==> config.mk <==
export PLATFORM = asap7
export DESIGN_NAME = uk101_ps2_rx
export DESIGN_NICKNAME = d
export VERILOG_FILES = /design/src/rtl/uk101_ps2_rx_pkg.sv /design/src/rtl/uk101_ps2_filter.sv /design/src/rtl/uk101_ps2_rx.sv
export SDC_FILE = /design/constraint.sdc
export NUM_CORES = 1
export LEC_CHECK = 0
export ABC_CLOCK_PERIOD_IN_PS = 310
export BUFFER_PORTS_ARGS = -buffer_cell BUFx4_ASAP7_75t_R
export CORE_ASPECT_RATIO = 1.75
export CORE_MARGIN = 3
export CORE_UTILIZATION = 47
export CORNER = TC
export DETAILED_ROUTE_END_ITERATION = 8
export PLACE_DENSITY = 0.69
export SLEW_MARGIN = 40
export SYNTH_ARGS = -nofsm -noshare
export SYNTH_HDL_FRONTEND = slang
export SYNTH_SLANG_ARGS = --single-unit
==> constraint.sdc <==
# times in ps, capacitances in fF
create_clock -name clk -period 310 [get_ports clk]
set_input_delay 0 -clock clk [delete_from_list [all_inputs] [get_ports clk]]
set_output_delay 0 -clock clk [all_outputs]
set_load 2 [all_outputs]
==> src/rtl/uk101_ps2_rx_pkg.sv <==
// UK101 PS/2 keyboard receiver: shared constants
// and FSM state encoding.
package uk101_ps2_rx_pkg;

  localparam logic [7:0] PS2_PREFIX_EXT   = 8'hE0;
  localparam logic [7:0] PS2_PREFIX_BREAK = 8'hF0;
  localparam int         PS2_FRAME_BITS   = 11;

  // start + parity + stop surround the data bits
  localparam int PS2_DATA_BITS = PS2_FRAME_BITS - 3;

  typedef enum logic [1:0] {
    IDLE,
    DATA,
    PARITY,
    STOP
  } ps2_state_e;

  function automatic logic ps2_odd_ok(
    input logic [7:0] b,
    input logic       p
  );
    return ^{b, p};
  endfunction

endpackage

==> src/rtl/uk101_ps2_filter.sv <==
// Two-flop synchroniser with an optional
// level filter for the raw PS/2 lines.
module uk101_ps2_filter #(
  parameter int FILTER_LEN = 8,
  parameter bit FILTER_EN  = 1'b1
) (
  input  logic clk,
  input  logic reset,
  input  logic d_i,
  output logic q_o
);

  logic [1:0] sync_q;

  always_ff @(posedge clk or posedge reset) begin
    if (reset) sync_q <= 2'b11;
    else       sync_q <= {sync_q[0], d_i};
  end

  generate
    if (FILTER_EN) begin : g_filt
      localparam int CW =
        (FILTER_LEN > 1) ? $clog2(FILTER_LEN) : 1;

      logic          level_q, level_d;
      logic [CW-1:0] cnt_q, cnt_d;

      // count consecutive samples that disagree
      // with the accepted level
      always_comb begin
        level_d = level_q;
        cnt_d   = '0;
        if (sync_q[1] != level_q) begin
          if (cnt_q == CW'(FILTER_LEN - 1))
            level_d = sync_q[1];
          else
            cnt_d = cnt_q + 1'b1;
        end
      end

      always_ff @(posedge clk or posedge reset) begin
        if (reset) begin
          level_q <= 1'b1;
          cnt_q   <= '0;
        end else begin
          level_q <= level_d;
          cnt_q   <= cnt_d;
        end
      end

      assign q_o = level_q;
    end else begin : g_raw
      assign q_o = sync_q[1];
    end
  endgenerate

endmodule

==> src/rtl/uk101_ps2_rx.sv <==
// UK101 PS/2 receiver: frames keyboard bytes and
// folds E0/F0 prefixes into extended/released.
module uk101_ps2_rx
  import uk101_ps2_rx_pkg::*;
#(
  parameter int clk_mhz    = 25,
  parameter int timeout_us = 200,
  parameter int filter_len = 8
) (
  input  logic       clk,
  input  logic       reset,
  input  logic       ps2clk,
  input  logic       ps2data,
  output logic [7:0] scancode,
  output logic       extended,
  output logic       released,
  output logic       valid,
  output logic       error
);

  localparam int TMO_CYC = clk_mhz * timeout_us;
  localparam int TW      = $clog2(TMO_CYC + 1);

  logic clk_f;
  logic data_s;
  logic fclk_prev_q;
  logic fall;

  ps2_state_e state_q, state_d;

  logic [2:0]    bitcnt_q, bitcnt_d;
  logic [7:0]    shift_q, shift_d;
  logic          par_q, par_d;
  logic [TW-1:0] tmo_q, tmo_d;
  logic          pend_ext_q, pend_ext_d;
  logic          pend_brk_q, pend_brk_d;
  logic [7:0]    code_q, code_d;
  logic          ext_q, ext_d;
  logic          rel_q, rel_d;
  logic          valid_q, valid_d;
  logic          error_q, error_d;

  uk101_ps2_filter #(
    .FILTER_LEN (filter_len),
    .FILTER_EN  (1'b1)
  ) u_clk_filt (
    .clk   (clk),
    .reset (reset),
    .d_i   (ps2clk),
    .q_o   (clk_f)
  );

  uk101_ps2_filter #(
    .FILTER_LEN (filter_len),
    .FILTER_EN  (1'b0)
  ) u_dat_sync (
    .clk   (clk),
    .reset (reset),
    .d_i   (ps2data),
    .q_o   (data_s)
  );

  assign fall = fclk_prev_q & ~clk_f;

  always_comb begin
    state_d    = state_q;
    bitcnt_d   = bitcnt_q;
    shift_d    = shift_q;
    par_d      = par_q;
    pend_ext_d = pend_ext_q;
    pend_brk_d = pend_brk_q;
    code_d     = code_q;
    ext_d      = ext_q;
    rel_d      = rel_q;
    valid_d    = 1'b0;
    error_d    = 1'b0;

    if (fall)
      tmo_d = '0;
    else if (tmo_q == TW'(TMO_CYC))
      tmo_d = tmo_q;
    else
      tmo_d = tmo_q + 1'b1;

    if (fall) begin
      unique case (state_q)
        IDLE: begin
          if (!data_s) begin
            state_d  = DATA;
            bitcnt_d = '0;
          end
        end
        DATA: begin
          shift_d  = {data_s, shift_q[7:1]};
          bitcnt_d = bitcnt_q + 1'b1;
          if (bitcnt_q == 3'(PS2_DATA_BITS - 1))
            state_d = PARITY;
        end
        PARITY: begin
          par_d   = data_s;
          state_d = STOP;
        end
        STOP: begin
          state_d = IDLE;
          if (ps2_odd_ok(shift_q, par_q) && data_s) begin
            if (shift_q == PS2_PREFIX_EXT) begin
              pend_ext_d = 1'b1;
            end else if (shift_q == PS2_PREFIX_BREAK) begin
              pend_brk_d = 1'b1;
            end else begin
              code_d     = shift_q;
              ext_d      = pend_ext_q;
              rel_d      = pend_brk_q;
              valid_d    = 1'b1;
              pend_ext_d = 1'b0;
              pend_brk_d = 1'b0;
            end
          end else begin
            error_d    = 1'b1;
            pend_ext_d = 1'b0;
            pend_brk_d = 1'b0;
          end
        end
        default: state_d = IDLE;
      endcase
    end else if (state_q != IDLE &&
                 tmo_q == TW'(TMO_CYC)) begin
      // keyboard stalled mid-frame: drop it
      state_d    = IDLE;
      error_d    = 1'b1;
      pend_ext_d = 1'b0;
      pend_brk_d = 1'b0;
    end
  end

  always_ff @(posedge clk or posedge reset) begin
    if (reset) begin
      fclk_prev_q <= 1'b1;
      state_q     <= IDLE;
      bitcnt_q    <= '0;
      shift_q     <= '0;
      par_q       <= 1'b0;
      tmo_q       <= '0;
      pend_ext_q  <= 1'b0;
      pend_brk_q  <= 1'b0;
      code_q      <= '0;
      ext_q       <= 1'b0;
      rel_q       <= 1'b0;
      valid_q     <= 1'b0;
      error_q     <= 1'b0;
    end else begin
      fclk_prev_q <= clk_f;
      state_q     <= state_d;
      bitcnt_q    <= bitcnt_d;
      shift_q     <= shift_d;
      par_q       <= par_d;
      tmo_q       <= tmo_d;
      pend_ext_q  <= pend_ext_d;
      pend_brk_q  <= pend_brk_d;
      code_q      <= code_d;
      ext_q       <= ext_d;
      rel_q       <= rel_d;
      valid_q     <= valid_d;
      error_q     <= error_d;
    end
  end

  assign scancode = code_q;
  assign extended = ext_q;
  assign released = rel_q;
  assign valid    = valid_q;
  assign error    = error_q;

endmodule

==> asap7_excerpts/config.mk <==
# Excerpt of asap7/config.mk
# The design's config.mk overrides what is set with ?=.
export DONT_USE_CELLS          = *x1p*_ASAP7* *xp*_ASAP7*
export DONT_USE_CELLS          += SDF* ICG*
export IO_PLACER_H             ?= M4
export IO_PLACER_V             ?= M5
export PLACE_DENSITY ?= 0.60
export MIN_ROUTING_LAYER       ?= M2
export MIN_CLK_ROUTING_LAYER   ?= M4
export MAX_ROUTING_LAYER       ?= M7
==> asap7_excerpts/tech.lef <==
# Excerpt of asap7/lef/asap7_tech_1x_201209.lef
LAYER M1
  TYPE ROUTING ;
  DIRECTION VERTICAL ;
  PITCH 0.036 ;
  WIDTH 0.018 ;
END M1
LAYER M2
  TYPE ROUTING ;
  DIRECTION HORIZONTAL ;
  WIDTH 0.018 ;
  PITCH 0.045 0.036 ;
END M2
LAYER M3
  TYPE ROUTING ;
  DIRECTION VERTICAL ;
  PITCH 0.036 ;
  WIDTH 0.018 ;
END M3
LAYER M4
  TYPE ROUTING ;
  DIRECTION HORIZONTAL ;
  PITCH 0.048 ;
  WIDTH 0.024 ;
END M4
LAYER M5
  TYPE ROUTING ;
  DIRECTION VERTICAL ;
  PITCH 0.048 ;
  WIDTH 0.024 ;
END M5
LAYER M6
  TYPE ROUTING ;
  DIRECTION HORIZONTAL ;
  PITCH 0.064 ;
  WIDTH 0.032 ;
END M6
LAYER M7
  TYPE ROUTING ;
  DIRECTION VERTICAL ;
  PITCH 0.064 ;
  WIDTH 0.032 ;
  TYPE ROUTING ;
  DIRECTION VERTICAL ;
END M7
# Excerpt of asap7/lef/asap7sc7p5t_28_R_1x_220121a.lef
SITE asap7sc7p5t
  CLASS CORE ;
  SIZE 0.054 BY 0.270 ;
END asap7sc7p5t
==> asap7_excerpts/setRC.tcl <==
# Excerpt of asap7/setRC.tcl
# kohm/um and fF/um, for estimates until the routed wires are extracted.
set_layer_rc -layer M2 -resistance 4.62311E-02 -capacitance 1.84542E-01
set_layer_rc -layer M3 -resistance 3.63251E-02 -capacitance 1.53955E-01
set_layer_rc -layer M4 -resistance 2.03083E-02 -capacitance 1.89434E-01
set_layer_rc -layer M5 -resistance 1.93005E-02 -capacitance 1.71593E-01
set_layer_rc -layer M6 -resistance 1.18619E-02 -capacitance 1.76146E-01
set_layer_rc -layer M7 -resistance 1.25311E-02 -capacitance 1.47030E-01
set_wire_rc -signal -resistance 3.23151E-02 -capacitance 1.73323E-01
set_wire_rc -clock -resistance 5.13971E-02 -capacitance 1.44549E-01
==> asap7_excerpts/cells.lib <==
/* Parts of the Liberty data used for synthesis and timing (excerpt, values as in the source). It
   holds, for a selection of cell families, the type with the most total area after synthesis of the
   first run. Some cells of the worst setup path after synthesis of the first run are included.
   Delay tables are given for some arcs of that path. All files have the units and conditions of the
   first. Everything else is left out. */
/* asap7/lib/NLDM/asap7sc7p5t_AO_RVT_TT_nldm_211120.lib.gz */
library (asap7sc7p5t_AO_RVT_TT_nldm_211120) {
  delay_model : table_lookup;
  capacitive_load_unit (1,ff);
  leakage_power_unit : "1pW";
  time_unit : "1ps";
  voltage_unit : "1V";
  input_threshold_pct_fall : 50;
  input_threshold_pct_rise : 50;
  nom_temperature : 25;
  nom_voltage : 0.7;
  output_threshold_pct_fall : 50;
  output_threshold_pct_rise : 50;
  slew_lower_threshold_pct_fall : 10;
  slew_lower_threshold_pct_rise : 10;
  slew_upper_threshold_pct_fall : 90;
  slew_upper_threshold_pct_rise : 90;
  operating_conditions (PVT_0P7V_25C) {
    process : 1;
    temperature : 25;
    voltage : 0.7;
  }
  cell (AOI21x1_ASAP7_75t_R) {
    area : 0.11664;
    leakage_power () {
      value : 126.959;
    }
    pin (Y) {
      direction : output;
      function : "(!A1 * !B) + (!A2 * !B)";
      max_capacitance : 23.04;
    }
    pin (A1) {
      direction : input;
      capacitance : 1.11252;
      rise_capacitance : 1.09883;
      fall_capacitance : 1.11252;
    }
    pin (A2) {
      direction : input;
      capacitance : 0.963289;
      rise_capacitance : 0.963289;
      fall_capacitance : 0.962465;
    }
    pin (B) {
      direction : input;
      capacitance : 1.13437;
      rise_capacitance : 1.13437;
      fall_capacitance : 1.1324;
    }
  }
}
/* asap7/lib/NLDM/asap7sc7p5t_SEQ_RVT_TT_nldm_220123.lib */
library (asap7sc7p5t_SEQ_RVT_TT_nldm_220123) {
  lu_table_template (delay_template_7x7) {
    variable_1 : input_net_transition;
    variable_2 : total_output_net_capacitance;
  }
  cell (DFFASRHQNx1_ASAP7_75t_R) {
    area : 0.37908;
    leakage_power () {
      value : 288.555;
    }
    pin (QN) {
      direction : output;
      function : "IQN";
      max_capacitance : 46.08;
      timing () {
        related_pin : "CLK";
        timing_sense : non_unate;
        timing_type : rising_edge;
        cell_fall (delay_template_7x7) {
          index_1 ("5, 10, 20, 40, 80, 160, 320");
          index_2 ("0.72, 1.44, 2.88, 5.76, 11.52, 23.04, 46.08");
          values ( \
            "52.3163, 58.133, 67.2161, 80.6453, 102.26, 141.037, 216.121", \
            "54.0278, 59.8579, 68.9454, 82.3745, 103.994, 142.767, 217.848", \
            "57.3852, 63.2169, 72.3062, 85.7377, 107.359, 146.133, 221.215", \
            "63.0432, 68.8819, 77.9739, 91.4094, 113.046, 151.79, 226.828", \
            "71.2421, 77.1001, 86.1947, 99.6339, 121.274, 160.028, 235.072", \
            "82.509, 88.3227, 97.4044, 110.844, 132.466, 171.227, 246.26", \
            "97.6352, 103.419, 112.47, 125.896, 147.549, 186.348, 261.403" \
          );
        }
      }
    }
    pin (CLK) {
      direction : input;
      capacitance : 0.462899;
      rise_capacitance : 0.462899;
      fall_capacitance : 0.461096;
    }
    pin (D) {
      direction : input;
      capacitance : 0.561679;
      rise_capacitance : 0.561679;
      fall_capacitance : 0.558755;
    }
    pin (RESETN) {
      direction : input;
      capacitance : 0.73979;
      rise_capacitance : 0.73979;
      fall_capacitance : 0.737324;
    }
    pin (SETN) {
      direction : input;
      capacitance : 1.07945;
      rise_capacitance : 1.07724;
      fall_capacitance : 1.07945;
    }
    ff (IQN,IQNN) {
      clear : "!SETN";
      clocked_on : "CLK";
      next_state : "!D";
      preset : "!RESETN";
    }
  }
}
/* asap7/lib/NLDM/asap7sc7p5t_SIMPLE_RVT_TT_nldm_211120.lib.gz */
library (asap7sc7p5t_SIMPLE_RVT_TT_nldm_211120) {
  lu_table_template (delay_template_7x7_x1) {
    variable_1 : input_net_transition;
    variable_2 : total_output_net_capacitance;
  }
  cell (AND4x1_ASAP7_75t_R) {
    area : 0.10206;
    leakage_power () {
      value : 92.1278;
    }
    pin (Y) {
      direction : output;
      function : "(A * B * C * D)";
      max_capacitance : 46.08;
    }
    pin (A) {
      direction : input;
      capacitance : 0.59462;
      rise_capacitance : 0.593463;
      fall_capacitance : 0.59462;
    }
    pin (B) {
      direction : input;
      capacitance : 0.552521;
      rise_capacitance : 0.552521;
      fall_capacitance : 0.541169;
    }
    pin (C) {
      direction : input;
      capacitance : 0.549304;
      rise_capacitance : 0.549304;
      fall_capacitance : 0.53609;
    }
    pin (D) {
      direction : input;
      capacitance : 0.567779;
      rise_capacitance : 0.567779;
      fall_capacitance : 0.554802;
    }
  }
  cell (OR5x1_ASAP7_75t_R) {
    area : 0.11664;
    pin (Y) {
      direction : output;
      function : "(A) + (B) + (C) + (D) + (E)";
      max_capacitance : 46.08;
      timing () {
        related_pin : "A";
        timing_sense : positive_unate;
        timing_type : combinational;
        cell_fall (delay_template_7x7_x1) {
          index_1 ("5, 10, 20, 40, 80, 160, 320");
          index_2 ("0.72, 1.44, 2.88, 5.76, 11.52, 23.04, 46.08");
          values ( \
            "36.8071, 41.353, 48.6272, 60.4878, 81.0012, 119.188, 194.038", \
            "37.5952, 42.1319, 49.4016, 61.2732, 81.7868, 119.969, 194.811", \
            "39.6662, 44.2094, 51.4692, 63.3391, 83.8925, 122.037, 196.901", \
            "45.0645, 49.4377, 56.6735, 68.7139, 89.2753, 127.391, 202.287", \
            "54.0777, 58.7202, 66.1094, 78.1715, 98.5103, 136.784, 211.576", \
            "67.3983, 72.0429, 79.4528, 91.5553, 112.456, 150.986, 225.877", \
            "86.2569, 91.3005, 98.9752, 111.239, 132.192, 170.899, 246.521" \
          );
        }
      }
    }
    pin (A) {
      direction : input;
      capacitance : 0.516661;
      rise_capacitance : 0.516661;
      fall_capacitance : 0.515297;
    }
    pin (B) {
      direction : input;
      capacitance : 0.469667;
      rise_capacitance : 0.458156;
      fall_capacitance : 0.469667;
    }
    pin (C) {
      direction : input;
      capacitance : 0.468006;
      rise_capacitance : 0.456165;
      fall_capacitance : 0.468006;
    }
    pin (D) {
      direction : input;
      capacitance : 0.468636;
      rise_capacitance : 0.457041;
      fall_capacitance : 0.468636;
    }
    pin (E) {
      direction : input;
      capacitance : 0.505944;
      rise_capacitance : 0.493509;
      fall_capacitance : 0.505944;
    }
  }
}
======== After elaboration in Yosys (flattened, before gate mapping) ========
Index checks and enable logic that the tools add are counted.
word-level totals
  register bits ........................... 50
  output and inout bits ................... 12
  word-level logic and storage cells ...... 86
  input bits .............................. 4
cells by class
  reductions and logical operators ........ 15
  $add $sub $neg .......................... 3
  muxes and demuxes ....................... 31
  equal/unequal tests ..................... 16
  bitwise gates (word level) .............. 4
operator list
  cell                                                                    number
  13-bit two-way mux                                                      2
  1-bit two-way mux                                                       20
  8-bit equality test (second input constant)                             2
  13-bit by 1-bit adder with 13-bit output (second input constant)        1
  13-bit equality test (second input constant)                            1
  3-bit AND reduction                                                     4
  3-bit two-way mux                                                       3
  3-bit != test (second input constant)                                   3
  9-bit XOR reduction                                                     1
  2-bit two-way mux                                                       4
  2-bit case mux with 4 select lines                                      1
  3-bit by 1-bit adder with 3-bit output (second input constant)          2
  3-bit equality test (second input constant)                             2
  3-bit case mux with 2 select lines                                      1
  2-bit AND reduction                                                     3
  2-bit nonzero test                                                      3
  5-bit AND reduction                                                     1
  2-bit equality test (second input constant)                             2
  2-bit != test (second input constant)                                   2
  4-bit != test (second input constant)                                   1
  1-bit NOT                                                               3
  2-bit by 1-bit equality test with 1-bit output (second input constant)  1
  1-bit logical AND                                                       2
  2-bit zero test                                                         1
  3 further kinds                                                         3

======== Logic depth before layout (Yosys ltp) ========
Gate-level depths: netlist of the first run.
  word-level depth ........................ 6
  mapped depth ............................ 7

======== Cells and area by module ========
Synthesis of the first run repeated with hierarchy kept, for this count alone.
second synthesis, totals
  cell total of the unflattened synthesis .. 227
  area, all modules ....................... 35.852 um^2
by module, submodules not included
  module                          times used  area an instance (um^2)  seq. area each (um^2)  cells each
  uk101_ps2_rx                    1           30.910                   15.921                 200
  uk101_ps2_filter at u_clk_filt  1           3.922                    2.274                  21
  uk101_ps2_filter at u_dat_sync  1           1.021                    0.758                  6

======== Least setup slack after synthesis of the first run ========
No wires, ideal clock.
  path kind ............................... register to register
  start point ............................. register tmo_q[0]
  end point ............................... register tmo_q[11]
  arrival ................................. 304.2 ps
  path buffers ............................ 0
  required time ........................... 291.2 ps
  stages on the path, launching flop included .. 7
  period minus slack after synthesis ...... 323.0 ps
  path slack .............................. -13.0 ps
  path through ............................ DFFASRHQNx1 -> OR5x1 -> OR4x1 -> OR3x1 -> OR2x2 -> XOR2x2 -> AND2x2
between the ends
  cells in the longest elaborated chain, start to end .. 3
RTL lines
  element                                   RTL line             source
  from (decl)                               uk101_ps2_rx.sv:34   logic [TW-1:0] tmo_q, tmo_d;
  from (signal assigned)                    uk101_ps2_rx.sv:157  tmo_q <= tmo_d;
  13-bit by 1-bit adder with 13-bit output  uk101_ps2_rx.sv:83   tmo_d = tmo_q + 1'b1;
  13-bit two-way mux                        uk101_ps2_rx.sv:80   else if (tmo_q == TW'(TMO_CYC))
  13-bit two-way mux                        uk101_ps2_rx.sv:78   if (fall)
Parallel ways exist; a longest one is shown, timed or not. The select of a mux whose other input is x is not followed.
A chain may end at the register's enable or synchronous reset.

======== Worst setup path after layout of the first run ========
  start point ............................. register tmo_q[4]
  end point ............................... register tmo_q[11]
Same word-level chain as after synthesis.

======== Cells and area after synthesis of the first run, for the excerpt's cell types ========
cells by type
  library cell                   number  area (um^2)
  DFFASRHQNx1                    50      18.954
  AOI21x1                        15      1.750
  AND4x1                         15      1.531
  OR5x1                          2       0.233
  types not in the excerpt (25)  143     12.874
  total                          225     35.342

======== Slew, load and delay along the worst setup path after synthesis of the first run ========
No wires, ideal clock.
start of the path
  path kind ............................... register to register
  clock arrival at the launching flip-flop .. 0.0 ps
arc by arc
  library cell  arc        transitions   slew at the input (ps)  fanout  load capacitance (fF)  arc delay (ps)
  DFFASRHQNx1   CLK to QN  rise to fall  0.0                     6       4.05                   70.9
  OR5x1         A to Y     fall to fall  45.6                    5       3.17                   59.2
  OR4x1         D to Y     fall to fall  33.6                    4       2.60                   51.3
  OR3x1         C to Y     fall to fall  27.1                    3       2.05                   38.6
  OR2x2         B to Y     fall to fall  21.3                    4       3.01                   31.4
  XOR2x2        B to Y     fall to rise  16.8                    1       0.53                   34.2
  AND2x2        B to Y     rise to rise  9.3                     1       0.56                   18.6
at the end point
  arrival ................................. 304.2 ps
  required time ........................... 291.2 ps
  path slack .............................. -13.0 ps

==> results of run 1 <==
tightest hold or removal path: cells and delay by family:
kind                   cells  cell delay [ps]
buffers and inverters      3               99
per-stage QoR:
| step | hold WS, ps | setup TNS (ps) | power, mW | setup WS (ps) | std cells |
|---|---|---|---|---|---|
| after floorplan | -10.4 | -15.9 | 0.669 | -13.0 | 274 |
| after CTS | 1.81 | 0 | 0.872 | 6.90 | 399 |
| final | -0.712 | 0 | 0.867 | 11.2 | 399 |
| after detailed placement | 12.6 | 0 | 0.777 | 11.6 | 382 |
| after global routing | 2.35 | 0 | 0.904 | 1.81 | 399 |
| after global placement | 12.6 | 0 | 0.772 | 12.4 | 382 |
synthesized netlist by cell type:
cell type    instances
INVx2                1
OAI22x1              1
AO31x2               1
OA211x2              3
TIEHIx1              1
OA31x2               1
XNOR2x1              2
OR5x1                2
OR2x2                7
XOR2x2               6
AND2x2               8
AND3x2               1
BUFx3                1
NOR3x1               1
NAND2x1             16
OAI21x1              5
AO22x1               2
OR3x1               13
DFFASRHQNx1         50
AO21x1               3
AOI21x1             15
BUFx2                6
NOR2x1               3
AND4x1              15
XNOR2x2              5
AND3x1              14
INVx1               31
OA21x2              10
OR4x1                1
kinds of logic after synthesis:
family,share of synthesized area
AND/OR/NAND/NOR,0.211
flip-flops,0.536
AO/OA/AOI/OAI,0.137
buffers and inverters,0.0549
XOR/XNOR,0.0598
other,0.00124
metal layers:
| metal | wire, um | share of wire | up-vias | global-route usage |
|---|---|---|---|---|
| M1 | - | - | 878 | - |
| M2 | 199 | 0.33 | 1256 | 0.0598 |
| M3 | 351 | 0.59 | 57 | 0.0825 |
| M4 | 31 | 0.052 | 13 | 0.0108 |
| M5 | 14 | 0.023 | 0 | 0.0118 |
| M6 | 0 | 0 | 0 | 0 |
| M7 | 0 | 0 | - | 0 |
registers in the layout, summed over array words and instances, names as in the netlist, 2 cells and up:
| register | flops |
|---|---|
| bitcnt_q | 3 |
| scancode | 8 |
| shift_q | 8 |
| state_q | 2 |
| tmo_q | 13 |
| u_clk_filt.g_filt.cnt_q | 3 |
| u_clk_filt.sync_q | 2 |
| u_dat_sync.sync_q | 2 |
area by class of cell:
cell class | instances | area share
multi-input combinational | 135 | 0.328
tap | 82 | 0.0544
clock buffer | 7 | 0.0149
clock inverter | 1 | 0.00166
timing repair buffer | 42 | 0.0870
inverter | 32 | 0.0325
sequential | 50 | 0.432
tie | 50 | 0.0498
where the power goes:
part,leakage (nW),switching (mW),internal (mW)
combinational,21.2,0.236,0.230
clock,0.810,0.0581,0.0370
sequential,7.86,0.0525,0.253
total,29.9,0.347,0.520
worst max path at each step:
stage                      endpoint  slack (ps)  cells past startpoint
after global routing      tmo_q[11]           2                      6
after floorplan           tmo_q[11]         -13                      6
after CTS                 tmo_q[11]           7                      6
final                     tmo_q[11]          11                      6
after detailed placement  tmo_q[11]          12                      6
after global placement    tmo_q[11]          12                      6
timing repair:
action,4_1_cts,5_1_grt
endpoints found under the setup margin,0,1
endpoints found under the hold margin,33,0
hold buffers,9,0
==> summary.md, run 1 <==
| Metric | Value |
|---|---|
| Worst slew pin tran | `171 ps` |
| R2R Setup Slk | `11 ps` |
| Synth unique cells | `29` |
| Critical path's top delay family | `simple AND/OR/NAND/NOR gates` |
| Final slew viol count | `0` |
| PostCTS Resize Cnt | `0` |
| # IOs | `16` |
| P&R area growth vs syn | `24.3%` |
| TritonCTS clock tree | `built` |
| CP startpoint kind | `flip-flop` |
| Wirelength per Cell | `1.50 um` |
| Worst-path clk slew | `27 ps` |
| Total setup buffers inserted after CTS | `0` |
| H-tree levels | `2` |
| Via count | `2204` |
| Commonest non-fill, non-tap cells in the layout | `50 x DFFASRHQNx1, 50 x TIEHIx1, 30 x INVx1` |
| Cell Area, Synth | `35.3 um^2` |
| Post-route cell area | `43.9 um^2` |
| Ranking of synthesized cells by area | `DFFASRHQNx1 54%, AOI21x1 5.0%, AND4x1 4.3%` |
| Final nets | `320` |
| Dpl hpwl | `469 um` |
| Fin crit share | `0.964` |
| GPL Wtd Cong | `0.494` |
| CP required | `352 ps` |
| Synth area leader | `DFFASRHQNx1` |
| Placement Cell Area | `42.5 um^2` |
| Slew HR | `0.464` |
| Ys Warns | `1` |
| Reg-to-reg startpoint | `tmo_q[4]` |
| Number of DRC markers in iteration 0 | `61` |
| Max-capacitance violation count | `0` |
| Reg2Reg Depth | `6` |
| Initial Utilization | `0.493` |
| # DRC | `0` |
| Clock Root Buffer | `BUFx4` |
| Lkg Pwr | `29.9 nW` |
| Die height | `17.5 um` |
| Diodes inserted | `0` |
| VDD IR max | `5.54 mV` |
| WP data arrival | `341 ps` |
| Sink Count | `50` |
| Worst-path cell chain | `OR5x1, OR4x1, OR3x1, OR2x2, XOR2x2, AND2x2` |
| Global-route usage over all layers | `0.0344` |
| Min Tclk post-route | `299 ps` |
| CP startpoint | `tmo_q[4]` |
| Worst R2R End | `tmo_q[11]` |
| Yosys reg bits | `50` |
| Reg area | `19.0 um^2` |
| HP Class | `input port to asynchronous set/reset pin` |
| Grt total ovfl | `0` |
| Share of cells above drive strength 1 | `0.297` |
| Skew final | `4.37 ps` |
| Critical-path top delay cell | `DFFASRHQNx1` |
| Status | `finished with violations` |
| Syn_area_per_cell | `0.157 um^2` |
| DRT Pass-1 Iters | `2` |
| Worst-Skew Late Latency | `58 ps` |
| Largest net degree at the start of global routing | `39` |
| Footprint of the multi-input gates | `14.4 um^2` |
| IO buf count | `15` |
| Vias in the first global route | `2149` |
| Setup CP Type | `flip-flop to flip-flop` |
| Row count | `41` |
| Unrepaired setup endpoints after global routing | `no` |
| Post-Syn Instances | `225` |
| Power Density | `19700 nW/um^2` |
| Final Hold Vio Count | `2` |
| CP Capture Type | `flip-flop` |
| Share of the synthesized area in the top cell type | `0.536` |
| CORE AREA | `71.7 um^2` |
| Fill cell count | `363` |
| Failing checks | `hold timing` |
| Clk buf depth | `2` |
| Worst Path Buf+Inv | `0` |
| # setup viols final | `0` |
| Clock buffer count from CTS | `5` |
| Largest stage delay on the critical path | `63 ps` |
| Post-detailed-route count of antenna-violating nets | `0` |
| Die area | `219 um^2` |
| Drt total wl | `598 um` |
| Achievable frequency | `3.35 GHz` |
| Sequential fraction of the synthesis area | `0.536` |
| Die W | `12.6 um` |
| Largest fanout on the critical path | `4` |
| Min Hold Slack | `-0.712 ps` |
| First-pass GRT wire length | `999 um` |
| Via density | `5.52` |
| Final design utilization | `0.612` |
No activity file was read; power rests on OpenSTA's default activity.
==> inputs of run 2 (changes only) <==
--- a/config.mk
+++ b/config.mk
@@ -5,14 +5,14 @@
 export SDC_FILE = /design/constraint.sdc
 export NUM_CORES = 1
 export LEC_CHECK = 0
-export ABC_CLOCK_PERIOD_IN_PS = 310
+export ABC_CLOCK_PERIOD_IN_PS = 275
 export BUFFER_PORTS_ARGS = -buffer_cell BUFx4_ASAP7_75t_R
 export CORE_ASPECT_RATIO = 1.75
 export CORE_MARGIN = 3
 export CORE_UTILIZATION = 47
 export CORNER = TC
 export DETAILED_ROUTE_END_ITERATION = 8
-export PLACE_DENSITY = 0.69
+export PLACE_DENSITY = 0.66
 export SLEW_MARGIN = 40
 export SYNTH_ARGS = -nofsm -noshare
 export SYNTH_HDL_FRONTEND = slang
==> constraint.sdc (replaced) <==
# times in ps, capacitances in fF
create_clock -name clk -period 275 [get_ports clk]
set_input_delay 0 -clock clk [delete_from_list [all_inputs] [get_ports clk]]
set_output_delay 0 -clock clk [all_outputs]
set_load 2 [all_outputs]
==> summary.md, run 2 (same netlist as run 1, synthesis figures left out) <==
| Metric | Value |
|---|---|
| Status | `finished with violations` |
| Failing checks | `setup timing` |
| VDD IR max | `7.70 mV` |
| Die W | `12.6 um` |
| DRT Pass-1 Iters | `3` |
| Power Density | `22700 nW/um^2` |
| Worst-path clk slew | `28 ps` |
| Sink Count | `50` |
| Share of cells above drive strength 1 | `0.349` |
| CP Capture Type | `flip-flop` |
| # DRC | `0` |
| CP startpoint kind | `flip-flop` |
| Achievable frequency | `3.45 GHz` |
| H-tree levels | `2` |
| Fill cell count | `401` |
| Diodes inserted | `0` |
| GPL Wtd Cong | `0.507` |
| Worst Path Buf+Inv | `1` |
| Reg area | `19.0 um^2` |
| Fin crit share | `1.05` |
| Largest net degree at the start of global routing | `27` |
| Number of DRC markers in iteration 0 | `54` |
| Top reg by flops | `tmo_q` |
| Final design utilization | `0.643` |
| Footprint of the multi-input gates | `14.4 um^2` |
| Post-detailed-route count of antenna-violating nets | `0` |
| Min Tclk post-route | `290 ps` |
| TritonCTS clock tree | `built` |
| WP data arrival | `330 ps` |
| Total power draw | `1.05 mW` |
| IO buf count | `15` |
| Largest fanout on the critical path | `11` |
| Wirelength per Cell | `1.45 um` |
| Vias in the first global route | `2242` |
| Grt total ovfl | `0` |
| First-pass GRT wire length | `995 um` |
| Worst slew pin tran | `118 ps` |
| Clock Root Buffer | `BUFx4` |
| P&R area growth vs syn | `30.5%` |
| Commonest non-fill, non-tap cells in the layout | `50 x DFFASRHQNx1, 50 x TIEHIx1, 40 x BUFx3` |
| Worst-path cell chain | `XNOR2x2, XNOR2x1, XNOR2x1, XOR2x2, OR5x1, BUFx6f, AOI21x1` |
| Slew HR | `0.632` |
| Critical path's top delay family | `XOR/XNOR gates` |
| # setup viols final | `14` |
| Post-route cell area | `46.1 um^2` |
| Dpl hpwl | `488 um` |
| CORE AREA | `71.7 um^2` |
| Setup CP Type | `flip-flop to flip-flop` |
| Global-route usage over all layers | `0.0344` |
| Die height | `17.5 um` |
| Final nets | `345` |
| Placement Cell Area | `44.3 um^2` |
| Worst-Skew Late Latency | `59 ps` |
| Unrepaired setup endpoints after global routing | `yes` |
| Initial Utilization | `0.493` |
| Max-capacitance violation count | `0` |
| Dpl cells | `401` |
| Final Hold Vio Count | `0` |
| Final slew viol count | `0` |
| Row count | `41` |
| Via count | `2297` |
| Skew final | `4.38 ps` |
| Largest register FFs | `13` |
| Largest stage delay on the critical path | `66 ps` |
| Die area | `219 um^2` |
| CP required | `315 ps` |
| HP Class | `input port to asynchronous set/reset pin` |
| Drt total wl | `612 um` |
| Non-filler cells, final | `423` |
| Critical Path Most Common Cell | `XNOR2x1` |
| Final worst setup slack | `-14.9 ps` |
| Clock buffer count from CTS | `5` |
| Via density | `5.43` |
| Clk buf depth | `2` |
| # IOs | `16` |
| R2R Setup Slk | `-15 ps` |
| Lkg Pwr | `33.9 nW` |
| Critical-path top delay cell | `DFFASRHQNx1` |
run 2: cell types whose count changed in the layout (fill, tap and decap cells not counted), sizes merged:
cell,before,now
INV,33,34
BUF,49,72
run 2: layer usage:
metal | vias up | wire length [um] | track usage
M5 | 0 | 12 | 0.0102
M7 | - | 0 | 0
M2 | 1304 | 199 | 0.0580
M3 | 58 | 367 | 0.0850
M6 | 0 | 0 | 0
M1 | 927 | - | -
M4 | 8 | 32 | 0.0113
run 2: worst register-to-register path: cells and delay by family (launching register included):
family	cells	stage delay (ps)
XOR/XNOR	4	123
flip-flops	1	66
AND/OR/NAND/NOR	1	42
buffers and inverters	1	27
AO/OA/AOI/OAI	1	15
run 2: stage by stage:
step / setup TNS, ps / worst slack, ps / hold WS, ps
4_1_cts: -163 / -15.3 / 4.74
6_report: -161 / -14.9 / 3.07
3_3_place_gp: -152 / -23.5 / 12.6
2_1_floorplan: -336 / -47.8 / -10.4
3_5_place_dp: -190 / -25.1 / 12.6
5_1_grt: -255 / -23.1 / 3.06
run 2: what timing repair did:
item	CTS	global route
endpoints found under the setup margin	16	15
resized for setup	1	0
pin swaps	6	0
setup buffers	3	3
hold endpoints to repair	26	0
hold buffers	10	0
run 2: worst paths after layout:
| check | depth (start not counted) | startpoint | to |
|---|---|---|---|
| setup / recovery | 7 | shift_q[4] | scancode[4] |
| min in group clk | 5 | ps2data | u_dat_sync.sync_q[0] |
| setup reg to reg | 7 | shift_q[4] | scancode[4] |
| max in group asynchronous | 5 | reset | tmo_q[7] |
| hold reg to reg | 1 | u_dat_sync.sync_q[0] | u_dat_sync.sync_q[1] |
| hold / removal | 4 | reset | pend_brk_q |
run 2: layout make-up:
class | instances | area share
repair buffers | 67 | 0.131
well taps | 82 | 0.0518
clock inverters | 2 | 0.00379
clock buffers | 5 | 0.0111
tie cells | 50 | 0.0474
multi-input cells | 135 | 0.313
inverters | 32 | 0.0310
flip-flops and latches | 50 | 0.411
run 2: where the power goes:
group / leakage, nW / total, mW / switching [mW] / internal (mW)
registers: 7.86 / 0.343 / 0.0572 / 0.285
logic: 25.2 / 0.599 / 0.284 / 0.315
clock network: 0.801 / 0.104 / 0.0675 / 0.0368
total: 33.9 / 1.05 / 0.408 / 0.638
==> inputs of run 3 (changes only) <==
--- a/config.mk
+++ b/config.mk
@@ -9,10 +9,11 @@
 export BUFFER_PORTS_ARGS = -buffer_cell BUFx4_ASAP7_75t_R
 export CORE_ASPECT_RATIO = 1.75
 export CORE_MARGIN = 3
-export CORE_UTILIZATION = 47
+export CORE_UTILIZATION = 60
 export CORNER = TC
 export DETAILED_ROUTE_END_ITERATION = 8
-export PLACE_DENSITY = 0.66
+export GPL_TIMING_DRIVEN = 0
+export PLACE_DENSITY = 0.81
 export SLEW_MARGIN = 40
 export SYNTH_ARGS = -nofsm -noshare
 export SYNTH_HDL_FRONTEND = slang
==> summary.md, run 3 (same netlist as run 1, synthesis figures left out) <==
| Metric | Value |
|---|---|
| CP startpoint kind | `flip-flop` |
| Lkg Pwr | `32.3 nW` |
| Grt total ovfl | `0` |
| Unrepaired setup endpoints after global routing | `yes` |
| Achievable frequency | `3.24 GHz` |
| Global-route usage over all layers | `0.0409` |
| Clk buf depth | `2` |
| Dpl cells | `362` |
| M2 Wirelength | `205 um` |
| H-tree levels | `2` |
| Power Density | `22800 nW/um^2` |
| Clock buffer count from CTS | `5` |
| Die W | `11.8 um` |
| CORE AREA | `55.6 um^2` |
| Critical path's top delay family | `XOR/XNOR gates` |
| Post-detailed-route count of antenna-violating nets | `0` |
| Diodes inserted | `0` |
| WP data arrival | `349 ps` |
| Worst-path clk slew | `44 ps` |
| P&R area growth vs syn | `27.5%` |
| Final slew viol count | `0` |
| Final worst setup slack | `-34.0 ps` |
| Dpl hpwl | `460 um` |
| CP Capture Type | `flip-flop` |
| Slew HR | `0.676` |
| Final nets | `336` |
| Failing checks | `setup timing` |
| CP required | `315 ps` |
| Fill cell count | `266` |
| DRT Pass-1 Iters | `2` |
| Final design utilization | `0.810` |
| HP Class | `input port to flip-flop` |
| DR WL M3 | `373 um` |
| Largest register FFs | `13` |
| Non-filler cells, final | `404` |
| # DRC | `0` |
| GPL Wtd Cong | `0.491` |
| Max-capacitance violation count | `0` |
| Skew final | `7.18 ps` |
| TritonCTS clock tree | `built` |
| Min Tclk post-route | `309 ps` |
| Initial Utilization | `0.635` |
| Largest net degree at the start of global routing | `27` |
| Worst Path Buf+Inv | `1` |
| # setup viols final | `15` |
| Vias in the first global route | `2332` |
| Worst-path cell chain | `XNOR2x2, XNOR2x1, XNOR2x1, XOR2x2, OR5x1, BUFx3, AOI21x1` |
| Status | `finished with violations` |
| Total power draw | `1.03 mW` |
| VDD IR max | `23.1 mV` |
| Clock Root Buffer | `BUFx2` |
| Top reg by flops | `tmo_q` |
| Via density | `5.82` |
| Critical-path top delay cell | `DFFASRHQNx1` |
| Row count | `36` |
| Commonest non-fill, non-tap cells in the layout | `50 x DFFASRHQNx1, 50 x TIEHIx1, 30 x INVx1` |
| First-pass GRT wire length | `1050 um` |
| Largest stage delay on the critical path | `70 ps` |
| Largest fanout on the critical path | `5` |
| M4 Wirelength | `34 um` |
| Min Hold Slack | `12.2 ps` |
| IO buf count | `15` |
| Setup CP Type | `flip-flop to flip-flop` |
| Fin crit share | `1.12` |
| Number of DRC markers in iteration 0 | `81` |
| Drt total wl | `627 um` |
| Via count | `2353` |
| Final Hold Vio Count | `0` |
| Sink Count | `50` |
| Critical Path Most Common Cell | `XNOR2x1` |
| Wirelength per Cell | `1.55 um` |
| Share of cells above drive strength 1 | `0.334` |
| Die height | `16.2 um` |
| Footprint of the multi-input gates | `14.4 um^2` |
| Worst-Skew Late Latency | `57 ps` |
| Die area | `191 um^2` |
| Reg area | `19.0 um^2` |
| # IOs | `16` |
| Worst slew pin tran | `104 ps` |
[run 3: cell types whose count changed in the layout (fill, tap and decap cells not counted), moves of 2 or more]
cell   delta
BUFx3    -17
BUFx2    +13
BUFx4     -5
INVx3     +2
INVx4     -2
[run 3: layout make-up]
type                       count  share of cell area
buffer                         7              0.0129
clock buffer                   6              0.0120
clock inverter                 1             0.00162
inverter                      32              0.0320
multi-input combinational    135               0.320
sequential                    50               0.421
tap                           72              0.0466
tie                           50              0.0485
timing repair buffer          51               0.105
[run 3: final timing paths]
check,from,end,slack (ps),cells after the start
max in group asynchronous,reset,tmo_q[6],200,6
min in group asynchronous,reset,error,13,6
max,shift_q[4],released,-34,7
max reg2reg,shift_q[4],released,-34,7
min,ps2clk,u_clk_filt.sync_q[0],12,5
min reg2reg,u_clk_filt.sync_q[0],u_clk_filt.sync_q[1],46,1
[run 3: report_power, final]
| group | total (mW) | switching, mW | leakage, nW | internal [mW] |
|---|---|---|---|---|
| Clock | 0.0968 | 0.0644 | 0.657 | 0.0324 |
| Combinational | 0.584 | 0.278 | 23.8 | 0.306 |
| Sequential | 0.347 | 0.0631 | 7.86 | 0.284 |
[run 3: per-stage QoR]
step,worst slack [ps],TNS (ps),cell area [um^2]
after floorplan,-47.8,-336,37.5
after global placement,-64.3,-557,41.2
after detailed placement,-66.4,-617,41.5
after CTS,-31.3,-323,44.6
after global routing,-41.8,-457,45.1
final,-34.0,-345,45.1
[run 3: worst reg2reg max path: stages, from the launching register on]
cell and delay (ps):
DFFASRHQNx1 70, XNOR2x2 42, XNOR2x1 23, XNOR2x1 26
XOR2x2 31, OR5x1 52, BUFx3 33, AOI21x1 14
[run 3: metal layers]
metal	up-vias	part of all wire	GRT usage
M4	12	0.054	0.0106
M1	909	-	-
M6	0	0	0
M7	-	0	0
M5	0	0.022	0.0112
M2	1350	0.33	0.0729
M3	82	0.59	0.0998
[run 3: repair_timing]
item,4_1_cts,5_1_grt
gates cloned,1,0
setup endpoints to repair,18,19
hold buffers,12,0
endpoints found under the hold margin,28,0
resized for setup,2,1
setup buffers,17,5
pin swaps,6,2
